==> src/rtl/nn_pkg.sv <==
// Shared constants, sequencer state encoding and the Q8.8 saturation helper
// for the layer-2 neuron datapath.
package nn_pkg;

  localparam int N_IN  = 56;
  localparam int N_OUT = 10;
  localparam int DW    = 16;
  localparam int FRAC  = 8;
  localparam int ACC_W = 40;

  typedef enum logic [2:0] {
    S_IDLE,
    S_FETCH,
    S_WAIT,
    S_OUT,
    S_DONE,
    S_ERR
  } seq_state_e;

  // Clamp an already-shifted accumulator value into signed 16-bit Q8.8.
  function automatic logic [DW-1:0] sat16(input logic signed [ACC_W-1:0] v);
    if (longint'(v) > 32767)  return 16'h7FFF;
    if (longint'(v) < -32768) return 16'h8000;
    return v[DW-1:0];
  endfunction

endpackage

==> src/rtl/q88_mac.sv <==
// Signed Q8.8 multiply-accumulate with clear; exposes the saturated result of
// the accumulator including the product being added this cycle.
module q88_mac #(
  parameter int DW    = 16,
  parameter int FRAC  = 8,
  parameter int ACC_W = 40
) (
  input  logic          clk,
  input  logic          rst,
  input  logic          clr_i,
  input  logic          en_i,
  input  logic [DW-1:0] a_i,
  input  logic [DW-1:0] b_i,
  output logic [DW-1:0] sat_next_o
);
  import nn_pkg::*;

  logic signed [2*DW-1:0]  prod;
  logic signed [ACC_W-1:0] acc_q, acc_d, shifted;

  assign prod    = $signed(a_i) * $signed(b_i);
  assign acc_d   = en_i ? acc_q + {{(ACC_W-2*DW){prod[2*DW-1]}}, prod} : acc_q;
  // Arithmetic shift floors toward -inf before clamping.
  assign shifted = acc_d >>> FRAC;
  assign sat_next_o = sat16(shifted);

  always_ff @(posedge clk) begin
    if (rst || clr_i) acc_q <= '0;
    else              acc_q <= acc_d;
  end

endmodule

==> src/rtl/l2_neuron_sequencer.sv <==
// Walks the layer-1 activations through the fetch port, accumulates
// activation*weight per layer-2 neuron and emits one saturated result each.
module l2_neuron_sequencer #(
  parameter int N_IN  = 56,
  parameter int N_OUT = 10,
  parameter int DW    = 16,
  parameter int FRAC  = 8,
  parameter int ACC_W = 40,
  parameter int TMO   = 8
) (
  input  logic          clk,
  input  logic          rst,
  input  logic          start,
  output logic          busy,
  output logic          done,
  output logic          err,
  output logic          l1_fetch,
  output logic [5:0]    l1_no,
  input  logic          l1_fetched,
  input  logic [DW-1:0] l1_value,
  output logic [9:0]    w_addr,
  input  logic [DW-1:0] w_data,
  output logic          out_valid,
  output logic [3:0]    out_idx,
  output logic [DW-1:0] out_data
);
  import nn_pkg::*;

  localparam int TW = $clog2(TMO + 1);

  seq_state_e    state_q;
  logic [5:0]    idx_q;
  logic [3:0]    neu_q;
  logic [TW-1:0] tmo_q;
  logic          busy_q, done_q, err_q, fetch_q, valid_q;
  logic [5:0]    l1_no_q;
  logic [9:0]    w_addr_q;
  logic [3:0]    out_idx_q;
  logic [DW-1:0] out_data_q;
  logic [DW-1:0] mac_sat;
  logic          mac_en, mac_clr;

  function automatic logic [9:0] waddr(input logic [3:0] n, input logic [5:0] i);
    return 10'(int'(n) * N_IN) + 10'(i);
  endfunction

  assign mac_en  = (state_q == S_WAIT) && l1_fetched;
  assign mac_clr = (state_q == S_OUT) || (state_q == S_ERR);

  q88_mac #(.DW(DW), .FRAC(FRAC), .ACC_W(ACC_W)) u_mac (
    .clk        (clk),
    .rst        (rst),
    .clr_i      (mac_clr),
    .en_i       (mac_en),
    .a_i        (l1_value),
    .b_i        (w_data),
    .sat_next_o (mac_sat)
  );

  always_ff @(posedge clk) begin
    if (rst) begin
      state_q    <= S_IDLE;
      idx_q      <= '0;
      neu_q      <= '0;
      tmo_q      <= '0;
      busy_q     <= 1'b0;
      done_q     <= 1'b0;
      err_q      <= 1'b0;
      fetch_q    <= 1'b0;
      valid_q    <= 1'b0;
      l1_no_q    <= '0;
      w_addr_q   <= '0;
      out_idx_q  <= '0;
      out_data_q <= '0;
    end else begin
      fetch_q <= 1'b0;
      valid_q <= 1'b0;
      done_q  <= 1'b0;
      case (state_q)
        S_IDLE: if (start) begin
          state_q  <= S_FETCH;
          busy_q   <= 1'b1;
          err_q    <= 1'b0;
          fetch_q  <= 1'b1;
          idx_q    <= '0;
          neu_q    <= '0;
          l1_no_q  <= '0;
          w_addr_q <= '0;
        end
        S_FETCH: begin
          state_q <= S_WAIT;
          tmo_q   <= '0;
        end
        S_WAIT: if (l1_fetched) begin
          tmo_q <= '0;
          if (idx_q == 6'(N_IN - 1)) begin
            // Result includes the product being accumulated on this edge.
            state_q    <= S_OUT;
            valid_q    <= 1'b1;
            out_idx_q  <= neu_q;
            out_data_q <= mac_sat;
          end else begin
            state_q  <= S_FETCH;
            idx_q    <= idx_q + 6'd1;
            fetch_q  <= 1'b1;
            l1_no_q  <= idx_q + 6'd1;
            w_addr_q <= waddr(neu_q, idx_q + 6'd1);
          end
        end else if (tmo_q == TW'(TMO - 1)) begin
          state_q <= S_ERR;
          err_q   <= 1'b1;
          busy_q  <= 1'b0;
        end else begin
          tmo_q <= tmo_q + TW'(1);
        end
        S_OUT: begin
          idx_q <= '0;
          if (neu_q == 4'(N_OUT - 1)) begin
            state_q <= S_DONE;
            done_q  <= 1'b1;
            neu_q   <= '0;
          end else begin
            state_q  <= S_FETCH;
            neu_q    <= neu_q + 4'd1;
            fetch_q  <= 1'b1;
            l1_no_q  <= '0;
            w_addr_q <= waddr(neu_q + 4'd1, 6'd0);
          end
        end
        S_DONE: begin
          state_q <= S_IDLE;
          busy_q  <= 1'b0;
        end
        S_ERR: begin
          state_q <= S_IDLE;
          idx_q   <= '0;
          neu_q   <= '0;
          tmo_q   <= '0;
        end
        default: state_q <= S_IDLE;
      endcase
    end
  end

  assign busy      = busy_q;
  assign done      = done_q;
  assign err       = err_q;
  assign l1_fetch  = fetch_q;
  assign l1_no     = l1_no_q;
  assign w_addr    = w_addr_q;
  assign out_valid = valid_q;
  assign out_idx   = out_idx_q;
  assign out_data  = out_data_q;

endmodule

==> config.mk <==
export PLATFORM = ihp-sg13g2
export DESIGN_NAME = l2_neuron_sequencer
export DESIGN_NICKNAME = d
export VERILOG_FILES = /design/src/rtl/nn_pkg.sv /design/src/rtl/q88_mac.sv /design/src/rtl/l2_neuron_sequencer.sv
export SDC_FILE = /design/constraint.sdc
export NUM_CORES = 1
export LEC_CHECK = 0
export ABC_AREA = 1
export BUFFER_PORTS_ARGS = -buffer_cell sg13g2_buf_2
export CAP_MARGIN = 20
export CORE_MARGIN = 22
export CORE_UTILIZATION = 59
export CTS_CLUSTER_SIZE = 7
export DETAILED_ROUTE_END_ITERATION = 8
export PLACE_DENSITY = 0.76
export REMOVE_ABC_BUFFERS = 1
export SYNTH_ARGS = -nofsm -noshare
export SYNTH_HDL_FRONTEND = slang
export SYNTH_SLANG_ARGS = --single-unit
==> constraint.sdc <==
create_clock -name clk -period 15.95 [get_ports clk]
set_clock_uncertainty 0.1 [all_clocks]
set_input_delay 1.595 -clock clk [delete_from_list [all_inputs] [get_ports clk]]
set_output_delay 1.595 -clock clk [all_outputs]
set_load 0.02 [all_outputs]
### After elaboration in Yosys (flattened, before gate mapping)

Index checks and enable logic that the tools add are counted.

* $add $sub $neg: 5
* multiply operators: 3
* reduce and logical (&&, ||, !) cells: 22
* equal/unequal tests: 16
* mux-type cells: 46
* $lt $le $gt $ge: 2
* bitwise logic cells: 3

Operator list (count)
* $mux 16: 4
* $add 40x40->40: 1
* $mux 10: 4
* $mux 40: 1
* $pmux 6 s3: 2
* $gt 32x16->1 const B: 1
* $lt 32x16->1 const B: 1
* $mul 16x16->32: 1
* $pmux 10 s3: 1
* $mux 6: 4
* $mux 4: 4
* $mux 1: 15
* $mul 4x3->7 const B: 2
* $mux 3: 4
* $pmux 3 s4: 1
* $pmux 4 s3: 1
* $reduce_and 4->1: 3
* $reduce_bool 3->1: 4
* $add 10x6->10: 1
* $ne 2x2->1 const B: 5
* $add 4x1->4 const B: 2
* $pmux 4 s2: 1
* $add 6x1->6 const B: 1
* $eq 3x2->1 const B: 2
* other kinds (21): 31

* word-level logic and storage cells: 112
* output and inout bits: 41
* input bits: 36
* flip-flop bits (word level): 98

### Longest topological paths before layout

Gate-level depths: netlist (run 1).

* word-level depth: 8
* gate-level depth with buffers: 75
* gate-level depth less buffers: 70

### Modules after synthesis

From an unflattened synthesis (run 1), not the netlist that was laid out.

* cell total of the unflattened synthesis: 3010
* area total of the unflattened synthesis: 32557.3 µm²

Modules (own cells, without submodules)
* q88_mac: sequential area each 1959.6 µm², cells each 2647, instances 1, area an instance 27150.4 µm²
* l2_neuron_sequencer: sequential area each 2694.4 µm², cells each 363, instances 1, area an instance 5406.9 µm²

### Worst setup path after synthesis (run 1)

Ideal clock, no wire load.

* kind: in2reg
* from: input l1_value[0]
* to: register out_data_q[6], in the netlist out_data[6]
* slack: 9649 ps
* stages on the path: 60
* buffers on the path: 6
* required time: 15728 ps
* library setup time: 122 ps
* data arrival time: 6080 ps
* cell sequence: buf_8 buf_16 inv_2 nand2_2 or2_2 buf_4 nand3_1 and2_1 xnor2_1 xor2_1 xnor2_1 xnor2_1 xor2_1 xnor2_1 xor2_1 xnor2_1 xnor2_1 xnor2_1 [... 24 more ...] buf_8 xnor2_1 inv_2 nor2_2 nand3_1 nand2_2 nand3_1 nand2_2 nand2_2 nand3_1 nand4_1 nand2_2 nand3_1 buf_8 buf_8 nand2_2 nor2_2 nor2_2

* word-level cells in the longest chain between the ends: 8
* elaborated cells between the ends (all ways): 11
* classes of those cells: add/sub: 1; mul: 1; order compare: 2; mux: 7

RTL lines
* from (decl): line l2_neuron_sequencer.sv:20 `input logic [DW-1:0] l1_value,`
* $mul 16x16->32 *: line q88_mac.sv:21 `assign prod = $signed(a_i) * $signed(b_i);`
* $add 40x40->40 *: line q88_mac.sv:22 `assign acc_d = en_i ? acc_q + {{(ACC_W-2*DW){prod[2*DW-1]}}, prod} : acc_q;`
* $mux 40 *: line q88_mac.sv:22
* $lt 32x16->1: line nn_pkg.sv:23 `if (longint'(v) < -32768) return 16'h8000;`
* $mux 1 (2 in series): line nn_pkg.sv:23
* $mux 16: line nn_pkg.sv:24 `return v[DW-1:0];`
* $mux 16 *: line nn_pkg.sv:23
* to (signal assigned): line l2_neuron_sequencer.sv:101 `out_data_q <= mac_sat;`
* to (decl): line l2_neuron_sequencer.sv:39 `logic [DW-1:0] out_data_q;`

Mark *: on every way between the ends. The rest lies on a longest branch, timed or not. The select of a mux whose other input is x is not followed.
A chain may end at the register's enable or synchronous reset.

### Worst setup path after layout (run 1)

* from: input l1_value[5]
* to: register out_data_q[9], in the netlist out_data[9]

The elaborated chain is that of the path after synthesis.

==> results of run 1 <==
worst max-delay path: cells and delay by family:
family	cells	cell delay, ps
AOI/OAI and AO/OA	2	300
and+or+nand+nor	48	3910
xor gates and xnor gates	5	920
buffers and inverters	6	900
layout make-up:
| cell class | count | area share (%) |
|---|---|---|
| flip-flops and latches | 95 | 13.5 |
| tie cells | 95 | 2.00 |
| clock inverters | 1 | 0.0158 |
| inverters | 329 | 5.43 |
| clock buffers | 17 | 2.17 |
| multi-input cells | 2509 | 72.6 |
| repair buffers | 185 | 4.29 |
per-stage QoR:
step | util, % | instance area, um2
floorplan | - | 32200
CTS | 60.4 | 34500
global placement | 59.1 | 33700
detailed placement | 59.1 | 33700
global route | 60.4 | 34500
finish | 60.4 | 34500
placed cells by master, fill, tap and decap left out, types with 22 or more instances in the layout:
cell type	n
xor2_1	226
inv_1	304
tiehi	95
nand2_1	571
xnor2_1	307
a21oi_1	220
buf_1	109
a21oi_2	22
nand2_2	184
a21o_1	59
nor2_2	37
buf_2	76
nand2b_1	87
nor2b_1	76
o21ai_1	108
and2_1	70
dfrbpq_1	95
nor3_1	33
nand3_1	189
nor2_1	263
flip-flops by register name, summed over array words and instances, names as in the netlist, 4 cells and up:
name	flops
u_mac.acc_q	40
out_data	16
w_addr	10
idx_q	6
neu_q	4
out_idx	4
tmo_q	4
path summary, 6_finish.rpt:
| kind | startpoint | to | slack, ps | cells after the start |
|---|---|---|---|---|
| setup / recovery | l1_value[5] | out_data[9] | 8390 | 61 |
| hold / removal | u_mac.acc_q[0] | u_mac.acc_q[0] | 190 | 2 |
| setup reg to reg | u_mac.acc_q[1] | out_data[9] | 11070 | 51 |
| hold reg to reg | u_mac.acc_q[0] | u_mac.acc_q[0] | 190 | 2 |
routing by layer:
metal / up-vias / track usage (%) / wire length, um
Metal5: - / 0 / 1
Metal4: 2 / 0.273 / 2840
Metal3: 532 / 13.3 / 22300
Metal2: 7810 / 27.1 / 35300
Metal1: 9837 / - / -
cells by family (layout without fill, tap and decap cells):
logic type             after synthesis  in the layout
AO/OA/AOI/OAI                      427            427
XOR/XNOR                           533            533
buffers and inverters              460            532
flip-flops                          95             95
other                                1             95
AND/OR/NAND/NOR                   1549           1549
==> run metrics, run 1 <==
Synth area leader=dfrbpq_1; share of post-route cells with drive strength above 1=11.6%; Worst Hold Class=register to register; # placed instances=3213; max cap viols=0; main combinational cell family by area after synthesis=simple AND/OR/NAND/NOR gates; clock sink total=95; clock slew at reported path FFs=30 ps; Fill cells=3333; Synth top area share=13.7%; pin count of the biggest net entering global routing=17; full die area=80400 um2; worst hold margin=194 ps; Max Buffers Root-to-Sink=2; cts bufs inserted=17; H-tree depth=4; sequential area share after synthesis=13.7%; Synth Flop Type=dfrbpq_1; GRT overflow=0; Critical-path top delay cell=nand3_1; Top cell by count, worst path=nand2_2; failing checks=max-fanout violations; routed length per instance=18.7 um; unrepaired setup endpoints after global routing=false; worst path required time=16030 ps; Tapcell Cnt=0; Ys Warns=1; drt drc=0; Compound-Gate Fraction of Synth Area=12.5%; initial core utilization=59.4%; TritonCTS clock tree=built; I/O Pins=77; vias in the first global route=17300; syn avg cell area=11.1 um2; cts hold-fix bufs=0; Via density=5.63; commonest cells in the netlist=nand2_1, xnor2_1, inv_1, nor2_1, xor2_1; fin. max-slew vios=0; top-count cell post-synth=nand2_1; DR vias=18200; dpl ws=8150 ps; Worst-Margin Slew=551 ps; Yosys cell types=36; core area=57000 um2; Die Wd=284 um; area of the multi-input gates=25000 um2; Max Clk Rate=0.132 GHz; Clock Root Buffer=buf_8; max-fanout violation count=1; XOR/XNOR Fraction of Synth Area=22.8%; postcts setup bufs=0; min Tclk post-route=7560 ps; Tot GR Track Use=9.79%; crit start category=input pin; max_slew headroom=78.0%; DP HPWL=52500 um; global-route wire length before repair=101000 um; Final Hold Viols=0; Final Wtd Congestion=0.520; synth top area cells=dfrbpq_1, xnor2_1, nand2_1; num rows=63; setup TNS=0 ps; post-synthesis mux area share=0%; Worst-Skew Late Latency=300 ps; final cell count without fillers=3231; #FFs+latches synth=95; 1st-iter DRT viols=925; slowest stage delay, CP=290 ps; Final setup viols=0; Die H=284 um; Simple-Gate Fraction of Synth Area=38.5%; status=finished with violations; Post-DRT Antenna Nets=0; FF/Latch Area=4650 um2; WL final=60400 um; CP arrival=7640 ps; Crit. End Element=register; nets=3268; initial antenna violation count=0; drt first pass iters=5; IO buf count=76; crit-path max FO=8; Post-Syn Instances=3065; critical path class=input pin to register; worst setup slack after layout=8390 ps; antenna cells=0; final critical-path share of the clock period=47.4%; P&R area growth vs syn=1.79%; CTS resizes=0; Cell Area, Synth=33900 um2
Power of run 1 is left out: the tool's default activity adds up to more than one toggle a clock period on the data nets, which glitch-free logic cannot reach.
==> run 2, diff against run 1 <==
--- a/config.mk
+++ b/config.mk
@@ -5,14 +5,14 @@
 export SDC_FILE = /design/constraint.sdc
 export NUM_CORES = 1
 export LEC_CHECK = 0
-export ABC_AREA = 1
+export ABC_AREA = 0
 export BUFFER_PORTS_ARGS = -buffer_cell sg13g2_buf_2
 export CAP_MARGIN = 20
 export CORE_MARGIN = 22
 export CORE_UTILIZATION = 59
 export CTS_CLUSTER_SIZE = 7
 export DETAILED_ROUTE_END_ITERATION = 8
-export PLACE_DENSITY = 0.76
+export PLACE_DENSITY = 0.78
 export REMOVE_ABC_BUFFERS = 1
 export SYNTH_ARGS = -nofsm -noshare
 export SYNTH_HDL_FRONTEND = slang
==> constraint.sdc (replaced) <==
create_clock -name clk -period 6.8 [get_ports clk]
set_clock_uncertainty 0.1 [all_clocks]
set_input_delay 0.68 -clock clk [delete_from_list [all_inputs] [get_ports clk]]
set_output_delay 0.68 -clock clk [all_outputs]
set_load 0.02 [all_outputs]
==> run metrics, run 2 <==
status=finished with violations (unchanged); failing checks=max-fanout violations (unchanged); Critical-path top delay cell=a221oi_1 (was nand3_1); Clock Root Buffer=buf_8 (unchanged); Synth area leader=xnor2_1 (was dfrbpq_1); Die Wd=313 um (was 284 um); DP HPWL=68800 um (was 52500 um); Worst-Margin Slew=542 ps (was 551 ps); Ys Warns=1 (unchanged); Yosys cell types=40 (was 36); Crit. End Element=register (unchanged); Die H=313 um (was 284 um); Worst Setup SP=w_data[1] (was l1_value[5]); 1st-iter DRT viols=1439 (was 925); core area=71100 um2 (was 57000 um2); max-fanout violation count=1 (unchanged); I/O Pins=77 (unchanged); num rows=70 (was 63); initial antenna violation count=0 (unchanged); cts bufs inserted=17 (unchanged); Final Wtd Congestion=0.519 (was 0.520); Post-DRT Antenna Nets=0 (unchanged); r2r setup slk=1490 ps (was 11070 ps); full die area=98000 um2 (was 80400 um2); initial core utilization=60.0% (was 59.4%); final critical-path share of the clock period=94.4%; H-tree depth=4 (unchanged); worst path required time=6870 ps (was 16030 ps); GRT overflow=0 (unchanged); WL final=82700 um (was 60400 um); critical path class=input pin to register (unchanged); clock slew at reported path FFs=30 ps (about the same); Max Clk Rate=0.156 GHz; Via density=6.27 (was 5.63); Synth top area share=15.6% (was 13.7%); drt first pass iters=5 (unchanged); CP Capture Point=out_data[6] (was out_data[9]); crit start category=input pin (unchanged); max_slew headroom=78.4% (was 78.0%); fin area=43100 um2 (was 34500 um2); clock sink total=95 (unchanged); commonest cells in the netlist=nand2_1, xnor2_1, o21ai_1, nor2_1, buf_1 (was nand2_1, xnor2_1, inv_1, nor2_1, xor2_1); Max Buffers Root-to-Sink=2 (unchanged); sequential area share after synthesis=10.9% (was 13.7%); crit-path max FO=8 (unchanged); synth top area cells=xnor2_1, dfrbpq_1, nand2_1 (was dfrbpq_1, xnor2_1, nand2_1); worst r2r dst=out_data[6] (was out_data[9]); drt drc=0 (unchanged); Final setup viols=0 (unchanged); Synth Flop Type=dfrbpq_1 (unchanged); Worst-Skew Late Latency=300 ps (about the same); Final Hold Viols=0 (unchanged); routed length per instance=20.9 um (was 18.7 um); Top cell by count, worst path=o21ai_1 (was nand2_2); leading cell type in the layout, fill and taps excluded=nand2_1 (unchanged); vias in the first global route=22900 (was 17300); Worst Hold Class=register to register (unchanged); dpl ws=-46.4 ps (was 8150 ps); Cell Area, Synth=42700 um2 (was 33900 um2); #FFs+latches synth=95 (unchanged); DR vias=24800 (was 18200); placed inst area=41400 um2 (was 33700 um2); min Tclk post-route=6420 ps; pin count of the biggest net entering global routing=17 (unchanged); Tot GR Track Use=10.5% (was 9.79%); Tapcell Cnt=0 (unchanged); global-route wire length before repair=132000 um (was 101000 um); Post-Syn Instances=3820 (was 3065); reg2reg start=u_mac.acc_q[0] (was u_mac.acc_q[1]); P&R area growth vs syn=0.892% (was 1.79%); worst setup slack after layout=382 ps (was 8390 ps); max cap viols=0 (unchanged); cts hold-fix bufs=0 (unchanged); CP arrival=6490 ps (was 7640 ps); setup TNS=0 ps (unchanged); antenna cells=0 (unchanged); slowest stage delay, CP=240 ps (was 290 ps); commonest cells after routing, fill and taps aside=nand2_1, xnor2_1, o21ai_1 (was nand2_1, xnor2_1, inv_1); syn avg cell area=11.2 um2 (was 11.1 um2); IO buf count=76 (unchanged); R2R depth=39 (was 51); top-count cell post-synth=nand2_1 (unchanged); fin. max-slew vios=0 (unchanged); share of post-route cells with drive strength above 1=5.21% (was 11.6%); TritonCTS clock tree=built (unchanged); worst hold margin=189 ps (was 194 ps); number of flip-flops in the largest register=40 (unchanged); Most flops, register=u_mac.acc_q (unchanged); nets=3994 (was 3268)
run 2: worst max-delay path: cells and delay by family:
family	cells	cell delay, ps
AO/OA/AOI/OAI	15	2260
XOR/XNOR	3	510
buffers and inverters	7	820
AND/OR/NAND/NOR	14	1800
multiplexers	2	430
run 2: logic make-up after synthesis:
kind of cell    count (synthesis)  synth area share, %
compound gates                884                 21.1
flops                          95                 10.9
other cells                     1               0.0170
xor+xnor                      607                 20.6
mux                            25                 1.06
buf+inv                       580                 13.4
simple gates                 1628                 32.9
run 2: timing repair:
action	4_1_cts	5_1_grt
resized for setup	0	34
setup endpoints to repair	0	15
setup buffers	0	99
run 2: metrics by stage:
stage,util (%),std cells
2_1_floorplan,-,3446
3_3_place_gp,58.2,3840
3_5_place_dp,58.2,3840
4_1_cts,59.2,3858
5_1_grt,60.6,3957
6_report,60.6,3957
run 2: layout make-up:
class,instances,area (um2)
clock buffer,17,749
clock inverter,1,5.44
fill,4250,28100
inverter,112,611
multi-input combinational,3144,32400
sequential,95,4650
tie,95,689
timing repair buffer,493,3950
run 2: worst min-delay path by stage:
stage                          start    endpoint  depth (start not counted)  slack (ps)
final                       tmo_q[3]    tmo_q[3]                          2         190
after global routing      out_idx[0]  out_idx[0]                          2         210
after CTS                   tmo_q[3]    tmo_q[3]                          2         190
after detailed placement    tmo_q[3]    tmo_q[3]                          2         180
after global placement      tmo_q[3]    tmo_q[3]                          2         180
after floorplan             tmo_q[3]    tmo_q[3]                          2         160
run 2: routing by layer:
layer	vias up	global-route usage, %	share of wire (%)	wire (um)
Metal3	753	17.0	43	35700
Metal5	-	0	0.12	98
Metal4	24	0.370	5.4	4490
Metal1	13000	-	-	-
Metal2	11100	25.7	51	42300
Power of run 2 is left out for the same reason.
==> run 3, diff against run 2 <==
==> constraint.sdc (replaced) <==
create_clock -name clk -period 5.7 [get_ports clk]
set_clock_uncertainty 0.1 [all_clocks]
set_input_delay 0.57 -clock clk [delete_from_list [all_inputs] [get_ports clk]]
set_output_delay 0.57 -clock clk [all_outputs]
set_load 0.02 [all_outputs]
==> run metrics, run 3 (synthesis gave the netlist of run 2 again) <==
status=finished with violations (unchanged); failing checks=max-fanout violations, negative setup slack (was max-fanout violations); Final Hold Viols=0 (unchanged); share of post-route cells with drive strength above 1=8.74% (was 5.21%); Tot GR Track Use=13.0% (was 10.5%); routed length per instance=20.3 um (was 20.9 um); slowest stage delay, CP=230 ps (was 240 ps); GRT Metal2 Usage=33.9% (was 25.7%); Crit. End Element=register (unchanged); critical path class=input pin to register (unchanged); worst hold margin=196 ps (was 189 ps); unrepaired setup endpoints after global routing=true; Die H=313 um (unchanged); max_slew headroom=85.6% (was 78.4%); Top cell by count, worst path=o21ai_1 (unchanged); worst setup slack after layout=-598 ps (was 382 ps); P&R area growth vs syn=24.3% (was 0.892%); WL final=103000 um (was 82700 um); fin area=53100 um2 (was 43100 um2); hold path start=tmo_q[3] (unchanged); global-route wire length before repair=161000 um (was 132000 um); clock slew at reported path FFs=30 ps (about the same); Metal4 Usage GRT=1.28% (was 0.370%); worst r2r dst=out_data[8] (was out_data[6]); Hold Path Sink=tmo_q[3] (unchanged); Fill cells=3384 (was 4250); initial core utilization=60.0% (unchanged); number of flip-flops in the largest register=40 (unchanged); antenna cells=0 (unchanged); Critical-path top delay cell=nor4_2 (was a221oi_1); Via density=6.00 (was 6.27); drt drc=0 (unchanged); Final Wtd Congestion=0.518 (was 0.519); max cap viols=0 (unchanged); vias in the first global route=27100 (was 22900); CP arrival=6370 ps (was 6490 ps); Tapcell Cnt=0 (unchanged); IO buf count=76 (unchanged); cts bufs inserted=17 (unchanged); Worst-Margin Slew=361 ps (was 542 ps); clock sink total=95 (unchanged); commonest cells after routing, fill and taps aside=buf_1, nand2_1, xnor2_1 (was nand2_1, xnor2_1, o21ai_1); pin count of the biggest net entering global routing=17 (unchanged); max-fanout violation count=1 (unchanged); placed inst area=49200 um2 (was 41400 um2); crit start category=input pin (unchanged); Worst Hold Class=register to register (unchanged); crit-path max FO=8 (unchanged); DP HPWL=78800 um (was 68800 um); full die area=98000 um2 (unchanged); Max Buffers Root-to-Sink=2 (unchanged); 1st-iter DRT viols=2025 (was 1439); reg2reg start=u_mac.acc_q[0] (unchanged); Clock Root Buffer=buf_8 (unchanged); final cell count without fillers=5060 (was 3957); Worst Hold Depth=2 (unchanged); nets=5097 (was 3994); num rows=70 (unchanged); Post-DRT Antenna Nets=0 (unchanged); Die Wd=313 um (unchanged); fin. max-slew vios=0 (unchanged); leading cell type in the layout, fill and taps excluded=buf_1 (was nand2_1); Worst-Skew Late Latency=300 ps (about the same); H-tree depth=4 (unchanged); GRT overflow=0 (unchanged); drt first pass iters=5 (unchanged); Final setup viols=19 (was 0); # placed instances=4797 (was 3840); GRT busiest layer=Metal2 (unchanged); TritonCTS clock tree=built (unchanged); Max Clk Rate=0.159 GHz; GR Util Metal3=18.4% (was 17.0%); r2r setup slk=370 ps (was 1490 ps); I/O Pins=77 (unchanged); initial antenna violation count=0 (unchanged); min Tclk post-route=6300 ps; final critical-path share of the clock period=110%; worst path required time=5770 ps (was 6870 ps); R2R depth=41 (was 39); core area=71100 um2 (unchanged); DR vias=30400 (was 24800); Most flops, register=u_mac.acc_q (unchanged)
==> run 3: changes by cell type in the layout (fill, tap and decap cells not counted), sizes merged <==
| cell | previous run | this run |
|---|---|---|
| buf | 510 | 1613 |
==> run 3: worst max-delay path by stage <==
stage,from,end,slack (ps)
floorplan,l1_value[4],out_data[0],-370
global placement,l1_value[4],out_data[6],-420
detailed placement,l1_value[6],out_data[5],-640
CTS,l1_value[3],out_data[13],-90
global route,w_data[1],out_data[5],-980
finish,l1_value[7],out_data[8],-600
==> run 3: final cells by class <==
class | instances | area (um2) | share of cell area (%)
clock buffers | 17 | 749 | 1.41
clock inverters | 1 | 5.44 | 0.0103
inverters | 112 | 611 | 1.15
multi-input cells | 3144 | 32800 | 61.7
flip-flops and latches | 95 | 4650 | 8.77
tie cells | 95 | 689 | 1.30
repair buffers | 1596 | 13600 | 25.6
==> run 3: metrics by stage <==
stage / util (%) / worst slack (ps) / TNS (ps)
after floorplan: - / -373 / -5220
after global placement: 69.1 / -417 / -6060
after detailed placement: 69.1 / -643 / -10270
after CTS: 73.4 / -90.8 / -851
after global routing: 74.6 / -982 / -18410
final: 74.6 / -598 / -9180
==> run 3: what timing repair did <==
action	in CTS	in global routing
hold buffers	0	0
endpoints found under the setup margin	15	32
resized for setup	126	84
setup buffers	189	96
pin swaps	192	192
==> run 3: metal layers <==
| layer | vias to the layer above | part of all wire, % | wire length, um |
|---|---|---|---|
| Metal2 | 13400 | 51 | 52100 |
| Metal5 | - | 0.14 | 139 |
| Metal3 | 1772 | 39 | 40000 |
| Metal4 | 20 | 10 | 10700 |
| Metal1 | 15200 | - | - |
==> run 3: critical path, delay by kind of cell <==
family	cells	cell delay (ps)
muxes	1	210
buffers and inverters	11	1230
and+or+nand+nor	12	1380
AOI/OAI and AO/OA	17	2210
xor gates and xnor gates	5	740
Power of run 3 is left out for the same reason.
